**config.mk**
```make
export PLATFORM = ihp-sg13g2
export DESIGN_NAME = mkio_tx_encoder_flat
export DESIGN_NICKNAME = d
export VERILOG_FILES = /design/src/rtl/mkio_tx_encoder_pkg.sv /design/src/rtl/mkio_tx_encoder_if.sv /design/src/rtl/mkio_tx_encoder_halfbit_timer.sv /design/src/rtl/mkio_tx_encoder.sv /design/src/flat_wrapper.sv
export SDC_FILE = /design/constraint.sdc
export NUM_CORES = 1
export LEC_CHECK = 0
export BUFFER_PORTS_ARGS = -buffer_cell sg13g2_buf_2
export CAP_MARGIN = 20
export CORE_UTILIZATION = 60
export CTS_CLUSTER_DIAMETER = 40
export CTS_CLUSTER_SIZE = 8
export DETAILED_ROUTE_END_ITERATION = 8
export PLACE_DENSITY = 0.92
export SYNTH_ARGS = -nofsm -noshare
export SYNTH_HDL_FRONTEND = slang
export SYNTH_SLANG_ARGS = --single-unit
```
**constraint.sdc**
```tcl
create_clock -name clk -period 2.13 [get_ports clk]
set_input_delay 0.426 -clock clk [delete_from_list [all_inputs] [get_ports clk]]
set_output_delay 0.426 -clock clk [all_outputs]
set_load 0.1 [all_outputs]
```
**src/rtl/mkio_tx_encoder_pkg.sv**
```systemverilog
// ---------------------------------------------------------------------------
// mkio_pkg
//   Shared definitions for the MKIO (GOST R 52070) Manchester-II transmit
//   encoder. It holds the FSM state encoding, the sync patterns, the frame
//   lengths in half-bits and a helper that expands one word into its
//   40-half-bit line pattern.
//   Ports: none (package).
// ---------------------------------------------------------------------------
package mkio_pkg;

  typedef enum logic [1:0] {
    IDLE   = 2'd0,
    SYNC   = 2'd1,
    DATA   = 2'd2,
    PARITY = 2'd3
  } state_t;

  // Line levels of the six sync half-bits, first half-bit in the MSB.
  localparam logic [5:0] SYNC_CMD  = 6'b111000;
  localparam logic [5:0] SYNC_DATA = 6'b000111;

  localparam logic [5:0] HALFBITS_SYNC = 6'd6;
  localparam logic [5:0] HALFBITS_WORD = 6'd40;

  // Expands a word into line_p levels for the whole frame. The first
  // half-bit ends up in bit 39. The parity bit makes the total count of ones
  // odd, and it is encoded like a data bit.
  function automatic logic [39:0] build_frame(input logic [15:0] data,
                                              input logic        cd);
    logic [39:0] f;
    logic        p;
    f = {34'd0, (cd ? SYNC_DATA : SYNC_CMD)};
    for (int i = 15; i >= 0; i--) begin
      f = {f[37:0], (data[i] ? 2'b10 : 2'b01)};
    end
    p = ~^data;
    f = {f[37:0], (p ? 2'b10 : 2'b01)};
    return f;
  endfunction

endpackage

```
**src/rtl/mkio_tx_encoder_if.sv**
```systemverilog
// ---------------------------------------------------------------------------
// mkio_tx_encoder_if
//   Request/status bundle between the RT device FSMs (master) and the MKIO
//   transmit encoder (slave).
//   Signals:
//     tx_data[15:0]  word to transmit
//     tx_cd          sync type (0 = command/status, 1 = data)
//     tx_ready       request strobe
//     tx_busy        encoder shifting or holding register occupied
//     tx_full        holding register occupied
//     tx_overrun     one-clk pulse when a request was dropped
//
//   Handshake: only the rising edge of tx_ready counts, and it may be held
//   for several clocks. tx_data/tx_cd are sampled in the clock where
//   tx_ready is first seen high. There is no back-pressure. A request that
//   arrives while the holding register is full is dropped and reported on
//   tx_overrun, so the master should consult tx_full before raising
//   tx_ready.
// ---------------------------------------------------------------------------
interface mkio_tx_encoder_if;
  logic [15:0] tx_data;
  logic        tx_cd;
  logic        tx_ready;
  logic        tx_busy;
  logic        tx_full;
  logic        tx_overrun;

  modport master (
    output tx_data, tx_cd, tx_ready,
    input  tx_busy, tx_full, tx_overrun
  );

  modport slave (
    input  tx_data, tx_cd, tx_ready,
    output tx_busy, tx_full, tx_overrun
  );
endinterface

```
**src/rtl/mkio_tx_encoder_halfbit_timer.sv**
```systemverilog
// ---------------------------------------------------------------------------
// mkio_halfbit_timer
//   Half-bit prescaler. While en is high it counts clk cycles and raises
//   strobe for one clock every HALF_BIT_CLKS cycles. clear restarts the
//   count at 0 synchronously.
//   Ports:
//     clk, reset   clock and asynchronous active-high reset
//     clear        synchronous restart of the prescaler
//     en           count enable
//     strobe       one-clk pulse in the last clock of each half-bit
// ---------------------------------------------------------------------------
module mkio_halfbit_timer #(
  parameter int HALF_BIT_CLKS = 25
) (
  input  logic clk,
  input  logic reset,
  input  logic clear,
  input  logic en,
  output logic strobe
);

  localparam logic [7:0] LAST = 8'(HALF_BIT_CLKS - 1);

  logic [7:0] count_q;

  assign strobe = en & (count_q == LAST);

  always_ff @(posedge clk or posedge reset) begin
    if (reset) begin
      count_q <= '0;
    end else if (clear) begin
      count_q <= '0;
    end else if (en) begin
      count_q <= (count_q == LAST) ? 8'd0 : count_q + 8'd1;
    end
  end

endmodule

```
**src/rtl/mkio_tx_encoder.sv**
```systemverilog
// ---------------------------------------------------------------------------
// mkio_tx_encoder
//   MKIO (GOST R 52070) Manchester-II transmit encoder. Each accepted word
//   goes out as a 40-half-bit frame: sync (6), data MSB-first (32) and odd
//   parity (2). A one-word holding register lets consecutive words go out
//   back-to-back with no gap.
//   Parameters:
//     HALF_BIT_CLKS     clk cycles per half-bit (2..255)
//     TIMEOUT_HALFBITS  fail-safe limit in half-bits of continuous tx_en
//   Optional feature: define MKIO_TX_TIMEOUT_EN to build the fail-safe
//   timeout. Without it, tx_timeout is tied 0.
//   Ports:
//     clk, reset      clock and asynchronous active-high reset
//     tx              request/status bundle (slave side)
//     line_p, line_n  bi-phase drive to the bus transceiver
//     tx_en           transceiver enable
//     tx_timeout      sticky fail-safe flag
//     dbg_state       current FSM state, for observation only
// ---------------------------------------------------------------------------
module mkio_tx_encoder
  import mkio_pkg::*;
#(
  parameter int HALF_BIT_CLKS    = 25,
  parameter int TIMEOUT_HALFBITS = 1600
) (
  input  logic           clk,
  input  logic           reset,
  mkio_tx_encoder_if.slave tx,
  output logic           line_p,
  output logic           line_n,
  output logic           tx_en,
  output logic           tx_timeout,
  output state_t         dbg_state
);

  if (HALF_BIT_CLKS < 2 || HALF_BIT_CLKS > 255 || TIMEOUT_HALFBITS < 1) begin : g_param_check
    $error("mkio_tx_encoder: parameter out of range");
  end

  state_t      state_q, state_d;
  logic        ready_q;
  logic        req_edge, active, hb_stb, word_end, abort;
  logic        load_new, load_hold, shift_adv, hold_wr, timer_clr, overrun_d;
  logic        full_q, overrun_q, timeout_q;
  logic [15:0] hold_data_q;
  logic        hold_cd_q;
  logic [39:0] shift_q;
  logic [5:0]  hb_cnt_q;

  assign active   = (state_q != IDLE);
  // Once the fail-safe has tripped, requests are ignored entirely.
  assign req_edge = tx.tx_ready & ~ready_q & ~timeout_q;
  // This is the last clock of the final parity half-bit.
  assign word_end = active & hb_stb & (hb_cnt_q == HALFBITS_WORD - 6'd1);
  assign shift_adv = active & hb_stb & ~word_end & ~abort;

  mkio_halfbit_timer #(.HALF_BIT_CLKS(HALF_BIT_CLKS)) u_timer (
    .clk    (clk),
    .reset  (reset),
    .clear  (timer_clr),
    .en     (active),
    .strobe (hb_stb)
  );

  always_ff @(posedge clk or posedge reset) begin
    if (reset) state_q <= IDLE;
    else       state_q <= state_d;
  end

  always_comb begin
    state_d   = state_q;
    load_new  = 1'b0;
    load_hold = 1'b0;
    hold_wr   = 1'b0;
    timer_clr = 1'b0;
    overrun_d = 1'b0;
    if (abort) begin
      state_d = IDLE;
    end else begin
      case (state_q)
        IDLE: begin
          if (req_edge) begin
            load_new  = 1'b1;
            timer_clr = 1'b1;
            state_d   = SYNC;
          end
        end
        default: begin
          if (hb_stb) begin
            if (hb_cnt_q == HALFBITS_SYNC - 6'd1) state_d = DATA;
            if (hb_cnt_q == HALFBITS_WORD - 6'd3) state_d = PARITY;
          end
          if (word_end) begin
            // The prescaler wraps by itself, so the next frame follows
            // with no dead time.
            if (full_q) begin
              load_hold = 1'b1;
              state_d   = SYNC;
            end else if (req_edge) begin
              load_new = 1'b1;
              state_d  = SYNC;
            end else begin
              state_d = IDLE;
            end
          end
          // A request is parked in holding unless it went straight into
          // the shifter above. Holding frees up in the same clock it drains.
          if (req_edge && !(word_end && !full_q)) begin
            if (!full_q || word_end) hold_wr   = 1'b1;
            else                     overrun_d = 1'b1;
          end
        end
      endcase
    end
  end

  always_ff @(posedge clk or posedge reset) begin
    if (reset) begin
      ready_q     <= 1'b0;
      shift_q     <= '0;
      hb_cnt_q    <= '0;
      hold_data_q <= '0;
      hold_cd_q   <= 1'b0;
      full_q      <= 1'b0;
      overrun_q   <= 1'b0;
    end else begin
      ready_q   <= tx.tx_ready;
      overrun_q <= overrun_d;
      if (abort) begin
        shift_q  <= '0;
        hb_cnt_q <= '0;
      end else if (load_new) begin
        shift_q  <= build_frame(tx.tx_data, tx.tx_cd);
        hb_cnt_q <= '0;
      end else if (load_hold) begin
        shift_q  <= build_frame(hold_data_q, hold_cd_q);
        hb_cnt_q <= '0;
      end else if (shift_adv) begin
        shift_q  <= {shift_q[38:0], 1'b0};
        hb_cnt_q <= hb_cnt_q + 6'd1;
      end
      if (hold_wr) begin
        hold_data_q <= tx.tx_data;
        hold_cd_q   <= tx.tx_cd;
      end
      if (hold_wr)                full_q <= 1'b1;
      else if (load_hold || abort) full_q <= 1'b0;
    end
  end

`ifdef MKIO_TX_TIMEOUT_EN
  localparam int TO_W = $clog2(TIMEOUT_HALFBITS + 1);
  localparam logic [TO_W-1:0] TO_LAST = TO_W'(TIMEOUT_HALFBITS - 1);

  logic [TO_W-1:0] to_cnt_q;

  // The count spans back-to-back frames and restarts only when tx_en drops.
  assign abort = active & hb_stb & (to_cnt_q == TO_LAST);

  always_ff @(posedge clk or posedge reset) begin
    if (reset) begin
      to_cnt_q  <= '0;
      timeout_q <= 1'b0;
    end else begin
      if (!active)     to_cnt_q <= '0;
      else if (hb_stb) to_cnt_q <= to_cnt_q + 1'b1;
      if (abort) timeout_q <= 1'b1;
    end
  end
`else
  assign abort     = 1'b0;
  assign timeout_q = 1'b0;
`endif

  assign tx_en         = active;
  assign line_p        = active & shift_q[39];
  assign line_n        = active & ~shift_q[39];
  assign tx.tx_busy    = active | full_q;
  assign tx.tx_full    = full_q;
  assign tx.tx_overrun = overrun_q;
  assign tx_timeout    = timeout_q;
  assign dbg_state     = state_q;

endmodule

```
**src/flat_wrapper.sv**
```systemverilog
// flat-port wrapper written by rule: the top's interface ports become plain ports
module mkio_tx_encoder_flat import mkio_pkg::*;
#(
  parameter int HALF_BIT_CLKS    = 25,
  parameter int TIMEOUT_HALFBITS = 1600
)
  (clk, reset, line_p, line_n, tx_en, tx_timeout, dbg_state, tx_tx_data, tx_tx_cd, tx_tx_ready, tx_tx_busy, tx_tx_full, tx_tx_overrun);
  mkio_tx_encoder_if tx_i ();
  input  logic clk;
  input  logic reset;
  output logic line_p;
  output logic line_n;
  output logic tx_en;
  output logic tx_timeout;
  output state_t dbg_state;
  input wire logic [$bits(tx_i.tx_data)-1:0] tx_tx_data;
  input wire logic [$bits(tx_i.tx_cd)-1:0] tx_tx_cd;
  input wire logic [$bits(tx_i.tx_ready)-1:0] tx_tx_ready;
  output wire logic [$bits(tx_i.tx_busy)-1:0] tx_tx_busy;
  output wire logic [$bits(tx_i.tx_full)-1:0] tx_tx_full;
  output wire logic [$bits(tx_i.tx_overrun)-1:0] tx_tx_overrun;
  assign tx_i.tx_data = tx_tx_data;
  assign tx_i.tx_cd = tx_tx_cd;
  assign tx_i.tx_ready = tx_tx_ready;
  assign tx_tx_busy = tx_i.tx_busy;
  assign tx_tx_full = tx_i.tx_full;
  assign tx_tx_overrun = tx_i.tx_overrun;
  mkio_tx_encoder #(.HALF_BIT_CLKS(HALF_BIT_CLKS), .TIMEOUT_HALFBITS(TIMEOUT_HALFBITS)) u_core (.clk(clk), .reset(reset), .tx(tx_i), .line_p(line_p), .line_n(line_n), .tx_en(tx_en), .tx_timeout(tx_timeout), .dbg_state(dbg_state));
endmodule
```
==> key figures, run 1 <==
Logic synthesis
  • Seq/Total Area, Yosys: 0.487
  • Area leader, netlist: dfrbpq_1
  • Synth Warn #: 1
  • Post-synth top flop: dfrbpq_1
  • Post-Syn Instances: 439
  • Syn avg cell area: 17.4 um2
  • Synth area leaders: dfrbpq_1, mux2_1, nand2_1
  • Post-synthesis net count: 459
  • Post-synth top area share: 0.487
  • Synthesized cell area: 7640 um2
  • Unique masters post-synth: 36
  • Synth Register Bits: 76

Place
  • Routability-driven placement congestion ratio: 0.464
  • Input/output buffers: 27
  • Place WS: 0.352 ns
  • DP HPWL: 10.3 mm
  • Placed Instances: 484

Power and ir drop
  • Power Total: 3.15 mW
  • P_leak: 316 nW
  • Worst VDD drop: 6.37 mV
  • Pwr dens: 384 nW/um2

Route
  • Vias/cell: 6.96
  • DR pass1 iterations: 5
  • DRC violations left: 0
  • Metal2 WL: 7.26 mm
  • Post-DR wirelength/cell: 27.5 um
  • Routed vias: 3,513
  • Max Used Layer: Metal5
  • Antenna-violating nets left: 0
  • DR iter-0 viols: 363
  • Metal3 WL: 5.60 mm
  • Metal4 wire length: 1.00 mm
  • Routed WL: 13.9 mm

Cells and area
  • Layout cell share with drive strength beyond 1: 0.113
  • Nets: 523
  • Final core occ: 0.667
  • Most frequent cells in the layout: nand2_1, dfrbpq_1, o21ai_1
  • Diodes inserted: 0
  • Final cell count without fillers: 505
  • Most common cell after layout, fill and taps aside: nand2_1
  • Area growth from synthesis to layout: 7.41%

Worst setup path
  • Crit path top cell by count: buf_1
  • CP cell instances: nor2_1 -> buf_1 -> inv_1 -> buf_1 -> and2_1 -> buf_2
  • Critical Path Max Stage Delay: 0.23 ns
  • Setup CP Type: register to primary output
  • CP Capture Type: primary output
  • CP top delay family: buffers and inverters
  • Slowest CP cell: dfrbpq_1
  • CP max FO: 7
  • Worst path arrival time: 1.39 ns
  • Reg2reg path depth: 7
  • Buf+Inv Stages, Crit Path: 4
  • Critical path depth: 6
  • Critical Path RT: 1.70 ns
  • Critical path launch point type: register

Global route
  • All-Layer GR Usage: 0.0893
  • Total gr overflow: 0
  • Vias in the first global route: 3,502
  • Initial antenna violation count: 0
  • First-pass GRT wire length: 22.2 mm
  • Largest net degree at the start of global routing: 17

STA
  • Slew HR: 0.869
  • Count of final setup violators: 0
  • Clk_skew: 0.00288 ns
  • Worst-margin pin slew: 0.329 ns
  • RSZ-0062 raised after global routing: false
  • Setup_tns: 0 ns
  • Pins over their fanout limit: 1
  • Fin worst setup slack: 0.312 ns
  • Fin crit period: 1.82 ns
  • Hold Fails Final Rpt: 0
  • Fin crit share: 0.854
  • Slew Viols, Final: 0
  • Max Freq: 550 MHz

Floorplan
  • Ports: 29
  • Chip Width: 148 um
  • Tap cells: 0
  • Initial Utilization: 0.621
  • Num rows: 29
  • Die area: 21,900 um2
  • Floorplan die height: 148 um
  • Core Area: 12,300 um2

Worst hold path
  • Hold Path Stages: 1
  • HP Class: input pin to register

Clocking
  • Buffer count from post-CTS setup fixing: 0
  • Clock Pin Slew Worst Setup and Hold Paths: 0.03 ns
  • Total clock sinks: 76
  • Cts repair resizes: 0
  • Hold bufs inserted after CTS: 0
  • Clock root buffer: buf_4
  • Worst skew pair latency: 0.33 ns
  • Clock Tree Buf Depth: 2
  • H-tree depth: 4
  • CTS tree: built
  • CTS Buf Count: 17

Status
  • Violated checks: max-fanout violations
  • Status: complete, but fails checks

Run
  • Max-cap violations: 0
## per-stage QoR
step           instance area, um2  hold WS (ns)
2_1_floorplan                7640         0.262
3_3_place_gp                 7790         0.271
3_5_place_dp                 7790         0.279
4_1_cts                      8210         0.175
5_1_grt                      8210         0.158
6_report                     8210         0.192
## Yosys cell counts (5+ instances only)
| library cell | count |
|---|---|
| a21o_1 | 5 |
| a21oi_1 | 12 |
| a221oi_1 | 6 |
| a22oi_1 | 5 |
| and2_1 | 5 |
| buf_2 | 13 |
| buf_4 | 5 |
| buf_8 | 8 |
| dfrbpq_1 | 76 |
| inv_1 | 11 |
| mux2_1 | 33 |
| nand2_1 | 81 |
| nand3_1 | 22 |
| nand4_1 | 18 |
| nor2_1 | 13 |
| o21ai_1 | 60 |
| xnor2_1 | 29 |
## logic make-up after synthesis
logic type             Yosys count  synth area share
XOR/XNOR                        33            0.0627
other                            1          0.000950
AO/OA/AOI/OAI                   89             0.114
AND/OR/NAND/NOR                165             0.189
multiplexers                    33            0.0784
flip-flops                      76             0.487
buffers and inverters           42            0.0672
## power by group
group	switching (mW)	total, mW	internal (mW)
registers	0.0360	1.96	1.93
clock network	0.364	0.935	0.571
logic	0.126	0.250	0.124
## path summary, 6_finish.rpt
check                                         end  slack [ns]                 startpoint
max                                        line_p        0.31        u_core.dbg_state[1]
min reg2reg                     u_core.shift_q[6]        0.28          u_core.shift_q[6]
max in group asynchronous  u_core.hold_data_q[10]        1.21                      reset
min in group asynchronous      u_core.shift_q[37]        0.56                      reset
min                                u_core.ready_q        0.19                tx_tx_ready
max reg2reg                u_core.hold_data_q[11]        0.32  u_core.u_timer.count_q[1]
## registers in the layout (all words and copies together) (netlist names)
name,cells
u_core.hold_data_q,16
u_core.u_timer.count_q,8
u_core.tx.tx_overrun,1
u_core.shift_q,40
u_core.hold_cd_q,1
u_core.ready_q,1
u_core.dbg_state,2
u_core.tx.tx_full,1
u_core.hb_cnt_q,6
## layer usage
metal / global-route usage / vias up
Metal4: 0.00381 / 3
Metal2: 0.240 / 1605
Metal1: - / 1711
Metal3: 0.127 / 194
Metal5: 0 / -
## layout make-up
class | instances | area, um2
fill | 562 | 4110
sequential | 76 | 3720
multi-input combinational | 320 | 3400
timing repair buffer | 76 | 606
tie | 1 | 7.26
clock inverter | 4 | 21.8
inverter | 11 | 59.9
clock buffer | 17 | 392
Power figures use the tool's default switching activity.
==> run 2, diff against run 1 <==
--- a/config.mk
+++ b/config.mk
@@ -7,11 +7,11 @@
 export LEC_CHECK = 0
 export BUFFER_PORTS_ARGS = -buffer_cell sg13g2_buf_2
 export CAP_MARGIN = 20
-export CORE_UTILIZATION = 60
+export CORE_UTILIZATION = 35
 export CTS_CLUSTER_DIAMETER = 40
 export CTS_CLUSTER_SIZE = 8
 export DETAILED_ROUTE_END_ITERATION = 8
-export PLACE_DENSITY = 0.92
+export PLACE_DENSITY = 0.62
 export SYNTH_ARGS = -nofsm -noshare
 export SYNTH_HDL_FRONTEND = slang
 export SYNTH_SLANG_ARGS = --single-unit
==> run 2 against run 1 <==
Effect of this change:
- the run still ends with max-fanout violations unresolved
- sequential power about the same
- fmax down 0.69%
- core utilization down 26 points
- total power up 21%
- global-route usage down 3.1 points
- via count down 6.8%
- clock power up 72%
- die area up 53%
- largest cell class unchanged
==> key figures, run 2 (synthesis results as in run 1) <==
Status
  • Status: complete, but fails checks
  • Violated checks: max-fanout violations

Cells and area
  • Most common cell after layout, fill and taps aside: nand2_1
  • Largest regs: u_core.shift_q: 40 flops, u_core.hold_data_q: 16 flops, u_core.u_timer.count_q: 8 flops
  • Area growth from synthesis to layout: 12.3%
  • Max reg flops: 40
  • Nets: 519
  • Biggest register: u_core.shift_q
  • Diodes inserted: 0
  • Most frequent cells in the layout: nand2_1, dfrbpq_1, o21ai_1
  • Layout cell share with drive strength beyond 1: 0.124

Floorplan
  • Num rows: 38
  • Ports: 29
  • Initial Utilization: 0.361
  • Floorplan die height: 183 um
  • Tap cells: 0
  • Die area: 33,400 um2
  • Chip Width: 183 um
  • Core Area: 21,200 um2

Place
  • Input/output buffers: 27
  • DP HPWL: 10.2 mm
  • Routability-driven placement congestion ratio: 0.478
  • Place WS: 0.322 ns

Global route
  • GR Metal3 Demand/Resource: 0.0959
  • Gr busiest metal: Metal2
  • All-Layer GR Usage: 0.0584
  • Largest net degree at the start of global routing: 17
  • Initial antenna violation count: 0
  • Total gr overflow: 0
  • Vias in the first global route: 3,378
  • GR Util Metal4: 0.000403
  • Global Route Metal2 Usage: 0.142
  • First-pass GRT wire length: 22.3 mm

Route
  • Vias/cell: 6.54
  • DR iter-0 viols: 193
  • Routed WL: 13.7 mm
  • Post-DR wirelength/cell: 27.3 um
  • Antenna-violating nets left: 0
  • DR pass1 iterations: 4
  • DRC violations left: 0
  • Routed vias: 3,275

Worst setup path
  • CP max FO: 8
  • Critical path launch point type: register
  • Worst path arrival time: 2.00 ns
  • Setup CP Type: register to register
  • Critical Path Max Stage Delay: 0.40 ns
  • Crit path top cell by count: nand2_1
  • CP Capture Type: register
  • Critical Path RT: 2.30 ns
  • Slowest CP cell: o21ai_1
  • CP top delay family: simple AND/OR/NAND/NOR gates
  • Buf+Inv Stages, Crit Path: 2
  • CP cell instances: nand2_1 -> nor4_2 -> nor2_1 -> o21ai_1 -> buf_4 -> buf_2 -> nand2_1 -> nand4_1

STA
  • Worst-margin pin slew: 0.491 ns
  • Hold Fails Final Rpt: 0
  • Clk_skew: 0.00393 ns
  • Slew Viols, Final: 0
  • Pins over their fanout limit: 1
  • Max Freq: 546 MHz
  • Slew HR: 0.804
  • Fin crit period: 1.83 ns
  • Setup_tns: 0 ns
  • Fin worst setup slack: 0.299 ns
  • Fin crit share: 0.860
  • Count of final setup violators: 0
  • RSZ-0062 raised after global routing: false

Power and ir drop
  • P_leak: 843 nW
  • Pwr dens: 445 nW/um2
  • Pint: 3.18 mW
  • Net switching power: 0.636 mW
  • Fraction of power consumed by the clock network: 0.422
  • Switch share: 0.167
  • Worst VDD drop: 13.0 mV
  • Sequential Power Share: 0.513
  • Combinational Power Share: 0.065

Clocking
  • Total clock sinks: 76
  • H-tree depth: 4
  • Hold bufs inserted after CTS: 0
  • Clock Tree Buf Depth: 2
  • Worst skew pair latency: 0.30 ns
  • Cts repair resizes: 0
  • Buffer count from post-CTS setup fixing: 0
  • CTS tree: built
  • Clock Pin Slew Worst Setup and Hold Paths: 0.03 ns
  • CTS Buf Count: 17
  • Clock root buffer: buf_8

Worst hold path
  • HP Class: input pin to register

Run
  • Max-cap violations: 0
-- run 2: cell count changes in the layout (fill, tap and decap cells not counted), sizes merged --
cell,before,now
buf,93,89
-- run 2: through the flow --
step / hold slack [ns] / instances / utilization / cell area, um2 / power (mW)
3_3_place_gp: 0.274 / 480 / 0.369 / 7810 / 2.22
2_1_floorplan: 0.262 / 439 / - / 7640 / 2.16
3_5_place_dp: 0.276 / 480 / 0.369 / 7810 / 2.22
6_report: 0.224 / 501 / 0.405 / 8580 / 3.82
5_1_grt: 0.200 / 501 / 0.405 / 8580 / 3.92
4_1_cts: 0.207 / 501 / 0.405 / 8580 / 3.83
-- run 2: path summary, 6_finish.rpt --
| check | from | cells after the start | slack (ns) | end |
|---|---|---|---|---|
| max in group asynchronous | reset | 4 | 1.08 | u_core.hold_data_q[11] |
| min in group asynchronous | reset | 2 | 0.52 | u_core.hb_cnt_q[2] |
| max reg2reg | u_core.hb_cnt_q[0] | 8 | 0.30 | u_core.shift_q[11] |
| min | tx_tx_ready | 1 | 0.22 | u_core.ready_q |
| min reg2reg | u_core.shift_q[26] | 2 | 0.28 | u_core.shift_q[26] |
| max | u_core.hb_cnt_q[0] | 8 | 0.30 | u_core.shift_q[11] |
-- run 2: final cells by class --
| class | instances | area (um2) |
|---|---|---|
| Sequential cell | 76 | 3720 |
| Fill cell | 1300 | 12600 |
| Clock buffer | 17 | 749 |
| Tie cell | 1 | 7.26 |
| Clock inverter | 4 | 21.8 |
| Multi-Input combinational cell | 320 | 3400 |
| Timing Repair Buffer | 72 | 621 |
| Inverter | 11 | 59.9 |
-- run 2: per-layer routing --
layer   up-vias  routed length (um)
Metal3       46                6360
Metal5        -                  21
Metal4        2                 210
Metal2     1531                7060
Metal1     1696                   -
-- run 2: worst register-to-register path, stage by stage, from the launching register on --
cell and delay (ns):
dfrbpq_1 0.23, nand2_1 0.21, nor4_2 0.25, nor2_1 0.08, o21ai_1 0.40, buf_4 0.26
buf_2 0.14, nand2_1 0.08, nand4_1 0.06
-- run 2: power groups by stage --
| stage | clock network, mW | logic (mW) | registers, mW |
|---|---|---|---|
| 2_1_floorplan | 0 | 0.187 | 1.97 |
| 3_3_place_gp | 0 | 0.243 | 1.97 |
| 3_5_place_dp | 0 | 0.248 | 1.98 |
| 4_1_cts | 1.62 | 0.249 | 1.96 |
| 5_1_grt | 1.69 | 0.271 | 1.97 |
| 6_report | 1.61 | 0.248 | 1.96 |
